<file path="config.mk">
export PLATFORM = ihp-sg13g2
export DESIGN_NAME = mem_access_unit
export DESIGN_NICKNAME = d
export VERILOG_FILES = /design/src/rtl/mem_access_unit.sv
export SDC_FILE = /design/constraint.sdc
export NUM_CORES = 1
export LEC_CHECK = 0
export BUFFER_PORTS_ARGS = -buffer_cell sg13g2_buf_4
export CORE_MARGIN = 25
export CORE_UTILIZATION = 45
export CTS_BUF_LIST = sg13g2_buf_2 sg13g2_buf_4 sg13g2_buf_8
export CTS_CLUSTER_DIAMETER = 50
export DETAILED_ROUTE_END_ITERATION = 16
export PLACE_DENSITY = 0.78
export SKIP_CTS_REPAIR_TIMING = 1
export SYNTH_ARGS = -nofsm -noshare
export SYNTH_HDL_FRONTEND = slang
export SYNTH_SLANG_ARGS = --single-unit
</file>
<file path="constraint.sdc">
create_clock -name clk -period 2.3 [get_ports clk]
set_input_delay 0.115 -clock clk [delete_from_list [all_inputs] [get_ports clk]]
set_output_delay 0.115 -clock clk [all_outputs]
set_load 0.02 [all_outputs]
</file>
<file path="src/rtl/mem_access_unit.sv">
// mem_access_unit: sits between the multicycle datapath and a word-wide,
// handshaked data memory that has no byte enables.
//
// Loads and word stores each take one memory transaction. Half-word and byte
// stores are done as read-modify-write: the word is read, the new lane is
// merged in, and the whole word is written back. Load data is returned
// shifted down so that the addressed byte sits in bits [7:0].
//
// Optional build macro: MISALIGN_TRAP_EN. When it is defined, a misaligned
// word access or half store is not sent to memory. It finishes with Done and
// Misaligned both high. When the macro is undefined, Misaligned is tied low
// and the low address bits that do not apply are ignored.
//
// Ports:
//   clk, reset             clock (rising edge), asynchronous active-high reset
//   req_read, req_write    load / store request, sampled only while idle
//   MemMode                store width: 00 word, 01 half, 10 byte, 11 word
//   Adr, WriteData         byte address and LSB-aligned store data
//   ReadData               loaded word >> 8*Adr[1:0], zero-filled
//   Busy, Done             busy level and one-cycle completion pulse
//   Misaligned             trap flag (tied 0 unless MISALIGN_TRAP_EN)
//   mem_req/we/addr/wdata  memory request side; request held until mem_gnt
//   mem_gnt                request accepted this cycle
//   mem_rvalid, mem_rdata  read response, at least one cycle after the grant

module mem_access_unit #(
  parameter int unsigned ADDR_W = 16
) (
  input  logic              clk,
  input  logic              reset,
  input  logic              req_read,
  input  logic              req_write,
  input  logic [1:0]        MemMode,
  input  logic [31:0]       Adr,
  input  logic [31:0]       WriteData,
  output logic [31:0]       ReadData,
  output logic              Busy,
  output logic              Done,
  output logic              Misaligned,
  output logic              mem_req,
  output logic              mem_we,
  output logic [ADDR_W-1:0] mem_addr,
  output logic [31:0]       mem_wdata,
  input  logic              mem_gnt,
  input  logic              mem_rvalid,
  input  logic [31:0]       mem_rdata
);

  typedef enum logic [2:0] {
    StIdle,
    StRdReq,
    StRdWait,
    StWrReq,
    StDone
  } state_e;

  localparam logic [1:0] ModeHalf = 2'b01;
  localparam logic [1:0] ModeByte = 2'b10;

  state_e            state_q, state_d;
  logic [ADDR_W+1:0] addr_q, addr_d;   // byte address; [1:0] selects the lane
  logic [31:0]       wdata_q, wdata_d; // store data, then the merged word
  logic [1:0]        mode_q, mode_d;
  logic              write_q, write_d;
  logic [31:0]       rdata_q, rdata_d;

  logic              accept;
  logic              acc_word;         // the request being accepted is a word access
  logic              trap;
  logic [31:0]       merged;

  // Address bits above the memory's word-address range are not used.
  logic              unused_adr_hi;
  assign unused_adr_hi = ^Adr[31:ADDR_W+2];

  assign accept   = req_write | req_read;
  // A load is always a word access. A store is a word access for modes 00 and 11.
  assign acc_word = ~req_write | ((MemMode != ModeHalf) && (MemMode != ModeByte));

`ifdef MISALIGN_TRAP_EN
  logic misaligned_q, misaligned_d;

  assign trap = (acc_word && (Adr[1:0] != 2'b00)) ||
                (req_write && (MemMode == ModeHalf) && Adr[0]);

  always_comb begin
    misaligned_d = misaligned_q;
    if (state_q == StIdle && accept) begin
      misaligned_d = trap;
    end
  end

  always_ff @(posedge clk or posedge reset) begin
    if (reset) begin
      misaligned_q <= 1'b0;
    end else begin
      misaligned_q <= misaligned_d;
    end
  end

  assign Misaligned = misaligned_q;
`else
  assign trap       = 1'b0;
  assign Misaligned = 1'b0;
`endif

  // Read-modify-write merge: the new lane replaces the matching bits of the
  // word just read, and every other bit keeps the value from memory.
  always_comb begin
    merged = mem_rdata;
    unique case (mode_q)
      ModeByte: merged[{addr_q[1:0], 3'b000} +: 8]  = wdata_q[7:0];
      ModeHalf: merged[{addr_q[1], 4'b0000} +: 16]  = wdata_q[15:0];
      default:  merged = mem_rdata;
    endcase
  end

  always_comb begin
    state_d = state_q;
    addr_d  = addr_q;
    wdata_d = wdata_q;
    mode_d  = mode_q;
    write_d = write_q;
    rdata_d = rdata_q;

    unique case (state_q)
      StIdle: begin
        // If both requests are high, the write wins and the read is dropped.
        if (accept) begin
          addr_d  = Adr[ADDR_W+1:0];
          wdata_d = WriteData;
          mode_d  = req_write ? MemMode : 2'b00;
          write_d = req_write;
          if (trap) begin
            state_d = StDone;
          end else if (req_write && acc_word) begin
            state_d = StWrReq;
          end else begin
            state_d = StRdReq;
          end
        end
      end
      StRdReq: begin
        if (mem_gnt) begin
          state_d = StRdWait;
        end
      end
      StRdWait: begin
        if (mem_rvalid) begin
          if (write_q) begin
            wdata_d = merged;
            state_d = StWrReq;
          end else begin
            rdata_d = mem_rdata >> {addr_q[1:0], 3'b000};
            state_d = StDone;
          end
        end
      end
      StWrReq: begin
        if (mem_gnt) begin
          state_d = StDone;
        end
      end
      StDone: begin
        state_d = StIdle;
      end
      default: begin
        state_d = StIdle;
      end
    endcase
  end

  always_ff @(posedge clk or posedge reset) begin
    if (reset) begin
      state_q <= StIdle;
      addr_q  <= '0;
      wdata_q <= '0;
      mode_q  <= '0;
      write_q <= 1'b0;
      rdata_q <= '0;
    end else begin
      state_q <= state_d;
      addr_q  <= addr_d;
      wdata_q <= wdata_d;
      mode_q  <= mode_d;
      write_q <= write_d;
      rdata_q <= rdata_d;
    end
  end

  // These outputs are decoded from registers only. That keeps mem_addr and
  // mem_wdata stable while a request is held, and lets mem_req fall as soon
  // as reset is asserted.
  assign Busy      = (state_q != StIdle);
  assign Done      = (state_q == StDone);
  assign mem_req   = (state_q == StRdReq) || (state_q == StWrReq);
  assign mem_we    = (state_q == StWrReq);
  assign mem_addr  = addr_q[ADDR_W+1:2];
  assign mem_wdata = wdata_q;
  assign ReadData  = rdata_q;

endmodule

</file>
==> results of run 1 <==
==> layout make-up <==
| cell class | instances | area [sq um] | area share (%) |
|---|---|---|---|
| flip-flops and latches | 88 | 4310 | 36.6 |
| multi-input cells | 361 | 3990 | 33.9 |
| repair buffers | 232 | 2940 | 25.0 |
| clock buffers | 17 | 401 | 3.40 |
| inverters | 16 | 87.1 | 0.739 |
| clock inverters | 8 | 43.5 | 0.370 |
| tie cells | 1 | 7.26 | 0.0616 |
==> power by group through the flow <==
| stage | clock, mW | combinational (mW) | sequential (mW) |
|---|---|---|---|
| floorplan | 0 | 2.06 | 3.56 |
| global placement | 0 | 3.29 | 3.41 |
| detailed placement | 0 | 3.38 | 3.44 |
| CTS | 0.966 | 3.38 | 3.42 |
| global route | 1.02 | 3.64 | 3.49 |
| finish | 0.944 | 3.36 | 3.42 |
==> how the worst max path moves through the flow <==
| stage | from | to | cells after the start |
|---|---|---|---|
| 4_1_cts | state_q[1]$_DFFE_PP0P_ | ReadData[27]$_DFFE_PP0P_ | 7 |
| 6_report | addr_q[1]$_DFFE_PP0P_ | mem_wdata[26]$_DFFE_PP0P_ | 9 |
| 2_1_floorplan | reset | ReadData[0]$_DFFE_PP0P_ | 1 |
| 5_1_grt | addr_q[1]$_DFFE_PP0P_ | mem_wdata[26]$_DFFE_PP0P_ | 9 |
| 3_3_place_gp | addr_q[1]$_DFFE_PP0P_ | ReadData[2]$_DFFE_PP0P_ | 8 |
| 3_5_place_dp | addr_q[1]$_DFFE_PP0P_ | ReadData[3]$_DFFE_PP0P_ | 8 |
==> worst max-delay path: stages, from the launching register on <==
cell             delay, ns
sg13g2_dfrbpq_1       0.25
sg13g2_buf_1          0.20
sg13g2_buf_1          0.17
sg13g2_buf_1          0.21
sg13g2_buf_1          0.20
sg13g2_nand2_1        0.09
sg13g2_mux2_1         0.13
sg13g2_a21oi_1        0.08
sg13g2_nor3_1         0.06
sg13g2_o21ai_1        0.09
==> flip-flops by register name, summed over array words and instances, names as in the netlist <==
signal     cells
ReadData      32
addr_q        18
mem_wdata     32
mode_q         2
state_q        3
write_q        1
==> through the flow <==
step,util (%),power [mW],instance area [sq um],cells
after floorplan,-,5.61,9070,527
after global placement,57.4,6.70,11300,698
after detailed placement,57.4,6.82,11300,698
after CTS,59.7,7.77,11800,723
after global routing,59.7,8.15,11800,723
final,59.7,7.72,11800,723
==> cells by family (layout without fill, tap and decap cells) <==
kind of cell / Yosys count / in the layout / share of synthesized area [%]
and+or+nand+nor: 171 / 171 / 15.8
AOI/OAI and AO/OA: 114 / 114 / 13.1
DFF: 88 / 88 / 47.5
buffers and inverters: 77 / 273 / 8.44
muxes: 74 / 74 / 14.8
xor gates and xnor gates: 2 / 2 / 0.320
other: 1 / 1 / 0.0800
==> routing by layer <==
layer	track usage, %	up-vias
Metal1	-	2268
Metal5	0	-
Metal2	21.1	2082
Metal3	14.4	151
Metal4	0.0122	0
==> placed cells by master (no fill, tap or decap) <==
master           instances
sg13g2_buf_1            57
sg13g2_and4_1            1
sg13g2_and2_1           14
sg13g2_a221oi_1         17
sg13g2_a21oi_1          32
sg13g2_inv_1            24
sg13g2_nand2_1          67
sg13g2_nand2b_1          5
sg13g2_nor2b_2           1
sg13g2_buf_8            17
sg13g2_tielo             1
sg13g2_nor2_1           27
sg13g2_or2_1             2
sg13g2_xnor2_1           2
sg13g2_buf_4           173
sg13g2_nor2b_1           7
sg13g2_and3_1            7
sg13g2_nor3_1           19
sg13g2_nor3_2            1
sg13g2_o21ai_1          42
sg13g2_nor2_2            3
sg13g2_a21o_1           10
sg13g2_nor4_1            1
sg13g2_a22oi_1          13
sg13g2_mux2_1           74
sg13g2_buf_2             2
sg13g2_nand3_1          16
sg13g2_dfrbpq_1         88
==> summary.txt, run 1 <==
Run status
  • Status: complete, but fails checks
  • Violations in the final reports: fanout limit

Logic synthesis
  • Library cell with the highest instance count after synthesis: sg13g2_dfrbpq_1
  • Proportion of netlist area held by the largest area contributor: 47.5%
  • Number of distinct library cell variants in the gate-level netlist after synthesis: 29
  • Synth warnings: 1
  • Cell types with the highest counts after synthesis: sg13g2_dfrbpq_1 (88), sg13g2_mux2_1 (74), sg13g2_nand2_1 (67), sg13g2_o21ai_1 (42)
  • Primary FF master, synth: sg13g2_dfrbpq_1
  • Ranking of synthesized cells by area: sg13g2_dfrbpq_1 (48%), sg13g2_mux2_1 (15%), sg13g2_nand2_1 (5.4%)
  • Share of synthesized area occupied by flip-flops and latches: 47.5%
  • Synthesized area: approximately 0.0091 sq mm
  • Instance count of the mapped netlist: 527
  • Cell taking the most area after synthesis: sg13g2_dfrbpq_1
  • Net Count, Synth: around 630
  • Flip-flop and latch count after synthesis: 88
  • Synthesized area per cell: 17.2 sq um

Timing
  • Minimum setup slack in the final design: 0.688 ns
  • Slew HR: between 70% and 80%
  • Final-report max-slew violation count: 0
  • Final Skew: 0.00499 ns
  • Maximum achievable frequency: 620 MHz
  • Share of the clock period used by the worst path: between 70% and 80%
  • WHS: 0.0744 ns
  • Setup TNS after final layout: 0 ns
  • Hold Fails Final Rpt: 0
  • Setup repair after global routing missed its margin: no
  • Post-layout minimum cycle time: 1.61 ns
  • Final setup violating endpoints: 0
  • Max-fanout violation count: 1
  • Transition time of the tightest slew-check pin: about 0.56 ns

Worst setup path
  • Start of the worst register-to-register path: addr_q[1]$_DFFE_PP0P_
  • Slack of the worst reg-to-reg path: 0.69 ns
  • Crit path max fanout: 8
  • RR Endpoint: mem_wdata[26]$_DFFE_PP0P_
  • CP Launch Type: register
  • Worst reg-to-reg path cell count: 9
  • Type of the setup path with the least slack: register to register
  • Required arrival time at the worst endpoint: about 2.4 ns
  • CP endpoint kind: register
  • Data arrival at the endpoint of the critical path: about 1.7 ns

Clocking
  • Clock Path Buffers: 2
  • CTS tree: done
  • H-tree levels: 4
  • Number of buffers added by the clock tree synthesis step: 17
  • Clock transition at the registers of the reported paths: 0.03 ns
  • Sink Count: 88
  • CTS Root Buffer Type: sg13g2_buf_8
  • Clock latency on the worst-skew pair: 0.23 ns

Detailed routing
  • Uppermost layer routed: Metal4
  • DRC errors left: 0
  • Initial DRC count: 308
  • Via count of the routed design: approximately 4.5k
  • Metal2 WL: 11800 microns
  • Wire length on Metal4: 962 microns
  • Sum of routed wire length over all layers: 24000 microns
  • Routed wl Metal3: 11200 microns
  • Count of nets left with antenna violations after detail routing: 0
  • Number of vias per cell after detailed routing: 6.23
  • Average wire per cell in the routed design: 33.2 microns
  • Number of iterations in the first detailed-routing pass: 5

Pwr
  • Switching Share: between 30% and 40%
  • Clock network power share: 12.2%
  • Internal power contribution: 5.25 mW
  • Max VDD drop: 14.8 mV
  • Leak Pwr: 597 nW
  • Switching pwr: around 2.5 mW
  • Reg power frac: 44.2%
  • Part of the total power dissipated in combinational logic: 43.5%
  • Pwr Density: 655 mW/mm^2

Min path
  • Beginning of the worst hold path: MemMode[0]
  • Type of the most critical hold path: primary input to register
  • Cell depth of the worst hold path: 3
  • Worst Hold End: mode_q[0]$_DFFE_PP0P_

Floorplan
  • Height of the chip: 192 microns
  • Number of placement rows: 37
  • Area of the die: 0.0369 sq mm
  • Std-Cell Core Area: 0.0197 sq mm
  • Effective utilization at floorplan: between 40% and 50%
  • TAP cells: 0
  • DIE WIDTH: 192 microns
  • Top Ports: 189

Placed design
  • Routability cong.: around 0.59
  • Post-Place Setup Slack: 0.733 ns
  • Port buffer count: 173
  • Placed wire-length estimate: 20200 microns

Global route
  • GRT Total Usage: 8.70%
  • Vias in the first global route: 4729
  • Leftover overflow at the end of global routing: 0
  • Pin count of the biggest net entering global routing: 17
  • Initial antenna violation count: 0
  • Wire length of the first global-routing pass: about 35000 microns

Layout
  • Antenna diode count: 0
  • Nets@finish: 821
  • Share of layout cells above drive strength 1: 27.2%
  • Filler cell count in the final layout: 1005
  • Area growth syn-to-layout: 29.9%

Flow run
  • Max-capacitance violation count: 0
Power figures use the tool's default switching activity.
==> run 2: changes to the inputs <==
==> constraint.sdc (replaced) <==
create_clock -name clk -period 1.67 [get_ports clk]
set_input_delay 0.0835 -clock clk [delete_from_list [all_inputs] [get_ports clk]]
set_output_delay 0.0835 -clock clk [all_outputs]
set_load 0.02 [all_outputs]
==> run 2 against run 1 <==
Net effect:
- the flow still finishes with violations (fanout limit)
- first-iteration DRC count grew 29%
- count of clock-buffer cells in the layout is the same
- sequential share of layout area shrank 0.19 points
- die area is the same
- combinational power grew 39%
- worst setup slack lost 0.46 ns
- largest cell class unchanged
- largest power group unchanged
==> summary.txt, run 2 (synthesized netlist as in run 1, its figures left out) <==
Timing
  • Transition time of the tightest slew-check pin: 0.459 ns (was 0.562 ns)
  • Slew HR: 81.7% (was 77.6%)
  • Share of the clock period used by the worst path: 86.3% (was 70.1%)
  • Maximum achievable frequency: 694 MHz (was 620 MHz)
  • Final-report max-slew violation count: 0 (unchanged)
  • Hold Fails Final Rpt: 0 (unchanged)
  • Setup repair after global routing missed its margin: no (unchanged)
  • WHS: 0.0369 ns (was 0.0744 ns)
  • Post-layout minimum cycle time: 1.44 ns (was 1.61 ns)
  • Final Skew: 0.00575 ns (was 0.00499 ns)
  • Final setup violating endpoints: 0 (unchanged)
  • Max-fanout violation count: 1 (unchanged)
  • Setup TNS after final layout: 0 ns (unchanged)

Worst setup path
  • Crit path max fanout: 8 (unchanged)
  • CP Launch Type: register (unchanged)
  • RR Endpoint: mem_wdata[26]$_DFFE_PP0P_ (unchanged)
  • Data arrival at the endpoint of the critical path: 1.54 ns (was 1.71 ns)
  • CP most frequent cell: sg13g2_o21ai_1 (was sg13g2_buf_1)
  • Launching element of the worst setup path: state_q[2]$_DFFE_PP0P_ (was addr_q[1]$_DFFE_PP0P_)
  • Required arrival time at the worst endpoint: 1.77 ns (was 2.40 ns)
  • Start of the worst register-to-register path: state_q[2]$_DFFE_PP0P_ (was addr_q[1]$_DFFE_PP0P_)
  • Slack of the worst reg-to-reg path: 0.23 ns (was 0.69 ns)
  • Slowest-stage cell, CP: sg13g2_nor2b_2 (was sg13g2_dfrbpq_1)
  • CP endpoint kind: register (unchanged)
  • Worst reg-to-reg path cell count: 6 (was 9)
  • Type of the setup path with the least slack: register to register (unchanged)
  • Chain of cells forming the critical path: nor3_2 -> nor2b_2 -> or2_1 -> buf_2 -> o21ai_1 -> o21ai_1 (was buf_1 -> buf_1 -> buf_1 -> buf_1 -> nand2_1 -> mux2_1 -> a21oi_1 -> nor3_1 -> o21ai_1)
  • Peak per-stage delay on the critical path: 0.29 ns (was 0.25 ns)

Floorplan
  • Number of placement rows: 37 (unchanged)
  • TAP cells: 0 (unchanged)
  • Std-Cell Core Area: 0.0197 sq mm (unchanged)
  • DIE WIDTH: 192 microns (unchanged)
  • Effective utilization at floorplan: 46.0% (unchanged)
  • Top Ports: 189 (unchanged)
  • Area of the die: 0.0369 sq mm (unchanged)
  • Height of the chip: 192 microns (unchanged)

Run status
  • Violations in the final reports: fanout limit (unchanged)
  • Status: complete, but fails checks (unchanged)

Global route
  • Vias in the first global route: 4684 (was 4729)
  • GRT Total Usage: 8.85% (was 8.70%)
  • Leftover overflow at the end of global routing: 0 (unchanged)
  • Wire length of the first global-routing pass: 35500 microns (was 35200 microns)
  • Initial antenna violation count: 0 (unchanged)
  • Pin count of the biggest net entering global routing: 17 (unchanged)

Pwr
  • Max VDD drop: 15.6 mV (was 14.8 mV)
  • Leak Pwr: 589 nW (was 597 nW)
  • Pwr Density: 904 mW/mm^2 (was 655 mW/mm^2)

Layout
  • Filler cell count in the final layout: 1017 (was 1005)
  • Highest-count cells in the layout ignoring fill and taps: sg13g2_buf_4 (173), sg13g2_dfrbpq_1 (88), sg13g2_mux2_1 (74) (unchanged)
  • Nets@finish: 829 (was 821)
  • Antenna diode count: 0 (unchanged)
  • Most common cell after layout, fill and taps aside: sg13g2_buf_4 (unchanged)
  • Share of layout cells above drive strength 1: 27.2% (about the same)
  • Area growth syn-to-layout: 30.5% (was 29.9%)

Detailed routing
  • Via count of the routed design: 4539 (was 4501)
  • Sum of routed wire length over all layers: 24300 microns (was 24000 microns)
  • Count of nets left with antenna violations after detail routing: 0 (unchanged)
  • Initial DRC count: 396 (was 308)
  • Average wire per cell in the routed design: 33.3 microns (was 33.2 microns)
  • DRC errors left: 0 (unchanged)
  • Number of vias per cell after detailed routing: 6.21 (was 6.23)
  • Number of iterations in the first detailed-routing pass: 5 (unchanged)

Clocking
  • Clock transition at the registers of the reported paths: 0.03 ns (about the same)
  • Number of buffers added by the clock tree synthesis step: 17 (unchanged)
  • H-tree levels: 4 (unchanged)
  • CTS tree: done (unchanged)
  • Clock latency on the worst-skew pair: 0.23 ns (about the same)
  • Clock Path Buffers: 2 (unchanged)
  • CTS Root Buffer Type: sg13g2_buf_8 (unchanged)
  • Sink Count: 88 (unchanged)

Flow run
  • Max-capacitance violation count: 0 (unchanged)

Min path
  • Beginning of the worst hold path: mem_rdata[30] (was MemMode[0])
  • Type of the most critical hold path: primary input to register (unchanged)
  • Cell depth of the worst hold path: 3 (unchanged)
  • Worst Hold End: ReadData[30]$_DFFE_PP0P_ (was mode_q[0]$_DFFE_PP0P_)

Placed design
  • Placed wire-length estimate: 20200 microns (about the same)
  • Port buffer count: 173 (unchanged)
  • Routability cong.: 0.580 (was 0.586)
[run 2: cell types whose count changed in the layout (fill, tap and decap cells not counted)]
cell	previous run	this run
sg13g2_buf_2	2	3
sg13g2_inv_2	0	1
sg13g2_buf_1	57	64
sg13g2_inv_1	24	23
[run 2: worst max-delay path by stage]
| stage | to | depth (start not counted) |
|---|---|---|
| 2_1_floorplan | mem_wdata[0]$_DFFE_PP0P_ | 9 |
| 3_5_place_dp | mem_wdata[4]$_DFFE_PP0P_ | 5 |
| 4_1_cts | mem_wdata[4]$_DFFE_PP0P_ | 5 |
| 3_3_place_gp | mem_wdata[11]$_DFFE_PP0P_ | 5 |
| 5_1_grt | mem_wdata[26]$_DFFE_PP0P_ | 6 |
| 6_report | mem_wdata[26]$_DFFE_PP0P_ | 6 |
[run 2: routing by layer]
layer | wire (microns) | track usage [%] | share of wire, %
Metal4 | 762 | 0.0122 | 3.1
Metal2 | 12400 | 21.7 | 51
Metal5 | 26 | 0 | 0.11
Metal3 | 11200 | 14.5 | 46
[run 2: metrics by stage]
stage / util [%] / setup slack [ns] / std cells / area [sq um] / total power, mW
finish: 60.0 / 0.230 / 731 / 11800 / 10.7
global route: 60.0 / 0.117 / 731 / 11800 / 11.3
CTS: 60.0 / 0.221 / 731 / 11800 / 10.8
detailed placement: 57.7 / 0.230 / 706 / 11400 / 9.41
global placement: 57.7 / 0.282 / 706 / 11400 / 9.26
floorplan: - / 0.541 / 527 / 9070 / 7.72
[run 2: where the power goes]
part	internal (mW)	switching, mW
sequential	4.21	0.503
clock	0.756	0.566
combinational	2.28	2.39
[run 2: area by class of cell]
| class | count | area (sq um) | share of cell area [%] |
|---|---|---|---|
| tie cells | 1 | 7.26 | 0.0613 |
| flip-flops and latches | 88 | 4310 | 36.4 |
| inverters | 16 | 88.9 | 0.751 |
| clock inverters | 8 | 43.5 | 0.368 |
| repair buffers | 240 | 3000 | 25.4 |
| multi-input cells | 361 | 3990 | 33.7 |
| clock buffers | 17 | 401 | 3.39 |
[run 2: worst max-delay path: cells and delay by family, from the launching register on]
kind | cells | cell delay (ns)
and+or+nand+nor | 3 | 0.73
buffers and inverters | 1 | 0.19
AOI/OAI and AO/OA | 2 | 0.18
DFF | 1 | 0.22
==> run 3: changes to the inputs <==
--- a/config.mk
+++ b/config.mk
@@ -5,13 +5,13 @@
 export SDC_FILE = /design/constraint.sdc
 export NUM_CORES = 1
 export LEC_CHECK = 0
-export BUFFER_PORTS_ARGS = -buffer_cell sg13g2_buf_4
 export CORE_MARGIN = 25
 export CORE_UTILIZATION = 45
 export CTS_BUF_LIST = sg13g2_buf_2 sg13g2_buf_4 sg13g2_buf_8
 export CTS_CLUSTER_DIAMETER = 50
 export DETAILED_ROUTE_END_ITERATION = 16
-export PLACE_DENSITY = 0.78
+export DONT_BUFFER_PORTS = 1
+export PLACE_DENSITY = 0.69
 export SKIP_CTS_REPAIR_TIMING = 1
 export SYNTH_ARGS = -nofsm -noshare
 export SYNTH_HDL_FRONTEND = slang
==> constraint.sdc (replaced) <==
create_clock -name clk -period 1.25 [get_ports clk]
set_input_delay 0.0625 -clock clk [delete_from_list [all_inputs] [get_ports clk]]
set_output_delay 0.0625 -clock clk [all_outputs]
set_load 0.02 [all_outputs]
==> run 3 against run 2 <==
Net effect:
- the flow still finishes with violations (fanout limit)
- core utilization fell by 7.8 points
- clock power rose by 32%
- worst setup slack got worse by 0.14 ns
- register-to-register slack got worse by 0.14 ns
- highest routed layer is now Metal4
- critical path depth did not move
- sequential cell count did not move
- critical path type unchanged
- die area did not move
- total power rose by 23%
==> summary.txt, run 3 (synthesized netlist as in run 1, its figures left out) <==
Clocking
  • CTS tree: done (unchanged)
  • Sink Count: 88 (unchanged)
  • H-tree levels: 4 (unchanged)
  • CTS Root Buffer Type: sg13g2_buf_8 (unchanged)
  • Clock latency on the worst-skew pair: 0.23 ns (about the same)
  • Clock transition at the registers of the reported paths: 0.03 ns (about the same)
  • Clock Path Buffers: 2 (unchanged)
  • Number of buffers added by the clock tree synthesis step: 17 (unchanged)

Floorplan
  • Height of the chip: 192 microns (unchanged)
  • Effective utilization at floorplan: 46.0% (unchanged)
  • Number of placement rows: 37 (unchanged)
  • TAP cells: 0 (unchanged)
  • Top Ports: 189 (unchanged)
  • Area of the die: 0.0369 sq mm (unchanged)
  • Std-Cell Core Area: 0.0197 sq mm (unchanged)
  • DIE WIDTH: 192 microns (unchanged)

Timing
  • Minimum setup slack in the final design: 0.0874 ns (was 0.230 ns)
  • Setup TNS after final layout: 0 ns (unchanged)
  • Hold Fails Final Rpt: 0 (unchanged)
  • Share of the clock period used by the worst path: 93.0% (was 86.3%)
  • Final Skew: 0.00346 ns (was 0.00575 ns)
  • Post-layout minimum cycle time: 1.16 ns (was 1.44 ns)
  • Final setup violating endpoints: 0 (unchanged)
  • Final-report max-slew violation count: 0 (unchanged)
  • Maximum achievable frequency: 860 MHz (was 694 MHz)
  • Transition time of the tightest slew-check pin: 0.323 ns (was 0.459 ns)
  • Slew HR: 87.1% (was 81.7%)
  • Max-fanout violation count: 1 (unchanged)

Global route
  • Vias in the first global route: 4137 (was 4684)
  • Wire length of the first global-routing pass: 33200 microns (was 35500 microns)
  • Leftover overflow at the end of global routing: 0 (unchanged)
  • GRT Total Usage: 8.48% (was 8.85%)
  • Pin count of the biggest net entering global routing: 17 (unchanged)
  • Initial antenna violation count: 0 (unchanged)

Placed design
  • Placed wire-length estimate: 19800 microns (was 20200 microns)
  • Post-Place Setup Slack: 0.0242 ns (was 0.230 ns)
  • Port buffer count: 0 (was 173)
  • Number of placed instances, taps included: 550 (was 706)
  • Routability cong.: 0.576 (was 0.580)

Detailed routing
  • Number of vias per cell after detailed routing: 6.86 (was 6.21)
  • DRC errors left: 0 (unchanged)
  • Sum of routed wire length over all layers: 24300 microns (about the same)
  • Average wire per cell in the routed design: 39.0 microns (was 33.3 microns)
  • Count of nets left with antenna violations after detail routing: 0 (unchanged)
  • Via count of the routed design: 4273 (was 4539)
  • Initial DRC count: 294 (was 396)
  • Number of iterations in the first detailed-routing pass: 4 (was 5)

Worst setup path
  • Crit path max fanout: 8 (unchanged)
  • Data arrival at the endpoint of the critical path: 1.28 ns (was 1.54 ns)
  • Slowest-stage cell, CP: sg13g2_dfrbpq_1 (was sg13g2_nor2b_2)
  • Required arrival time at the worst endpoint: 1.37 ns (was 1.77 ns)
  • CP most frequent cell: sg13g2_mux2_1 (was sg13g2_o21ai_1)
  • CP Launch Type: register (unchanged)
  • CP endpoint kind: register (unchanged)
  • Peak per-stage delay on the critical path: 0.24 ns (was 0.29 ns)
  • Chain of cells forming the critical path: buf_2 -> buf_1 -> mux2_1 -> nand2_1 -> o21ai_1 -> mux2_1 (was nor3_2 -> nor2b_2 -> or2_1 -> buf_2 -> o21ai_1 -> o21ai_1)
  • Type of the setup path with the least slack: register to register (unchanged)

Pwr
  • Pwr Density: 1280 mW/mm^2 (was 904 mW/mm^2)
  • Leak Pwr: 657 nW (was 589 nW)
  • Max VDD drop: 14.6 mV (was 15.6 mV)
  • Total chip power: 13.2 mW (was 10.7 mW)

Layout
  • Filler cell count in the final layout: 1093 (was 1017)
  • Fin util: 52.2% (was 60.0%)
  • Most common cell after layout, fill and taps aside: sg13g2_dfrbpq_1 (was sg13g2_buf_4)
  • Nets@finish: 721 (was 829)
  • Highest-count cells in the layout ignoring fill and taps: sg13g2_dfrbpq_1 (87), sg13g2_mux2_1 (74), sg13g2_nand2_1 (67) (was sg13g2_buf_4 (173), sg13g2_dfrbpq_1 (88), sg13g2_mux2_1 (74))
  • Cell Count, Final, Fillers Out: 623 (was 731)
  • Area growth syn-to-layout: 13.5% (was 30.5%)
  • Antenna diode count: 0 (unchanged)
  • Share of layout cells above drive strength 1: 8.51% (was 27.2%)

Run status
  • Status: complete, but fails checks (unchanged)
  • Violations in the final reports: fanout limit (unchanged)

Min path
  • Type of the most critical hold path: primary input to register (unchanged)

Flow run
  • Max-capacitance violation count: 0 (unchanged)
[run 3: cell count changes in the layout (fill, tap and decap cells not counted), sizes merged]
cell and delta:
dlygate4sd3 +47, buf -155
[run 3: per-stage QoR]
stage                     cell area (sq um)  hold WS [ns]
after global placement                 9050         0.173
after detailed placement               9050         0.174
after CTS                              9490       -0.0797
after floorplan                        9070         0.168
final                                 10300       0.00243
after global routing                  10300       0.00224
[run 3: worst paths after layout]
path / from / endpoint / slack (ns) / depth (start not counted)
max: addr_q[1]$_DFFE_PP0P_ / ReadData[1]$_DFFE_PP0P_ / 0.09 / 6
min: mem_rdata[22] / ReadData[14]$_DFFE_PP0P_ / 0.002 / 2
max reg2reg: addr_q[1]$_DFFE_PP0P_ / ReadData[1]$_DFFE_PP0P_ / 0.09 / 6
min reg2reg: state_q[2]$_DFFE_PP0P_ / state_q[1]$_DFFE_PP0P_ / 0.35 / 1
max in group asynchronous: reset / ReadData[31]$_DFFE_PP0P_ / 0.39 / 4
min in group asynchronous: reset / addr_q[13]$_DFFE_PP0P_ / 0.40 / 2
[run 3: cell type report]
type                       count  area, sq um  area share, %
tie                            1         7.26         0.0705
inverter                      16         88.9          0.863
clock buffer                  17          401           3.89
sequential                    88         4310           41.9
timing repair buffer         132         1440           14.0
clock inverter                 8         43.5          0.423
multi-input combinational    361         4010           38.9
[run 3: per-layer routing]
layer / wire length [microns] / GRT usage [%] / vias up
Metal4: 1020 / 0.268 / 0
Metal5: 0 / 0 / -
Metal3: 11500 / 14.2 / 155
Metal2: 11800 / 20.1 / 2034
Metal1: - / - / 2084
[run 3: critical path: cells and delay by family, from the launching register on]
kind / cells / cell delay, ns
AOI/OAI and AO/OA: 1 / 0.06
and+or+nand+nor: 1 / 0.05
muxes: 2 / 0.35
buffers and inverters: 2 / 0.34
DFF: 1 / 0.24
[run 3: power by group]
group          switching (mW)  internal (mW)
Combinational            2.32           2.08
Clock                   0.733           1.01
Sequential               1.39           5.64
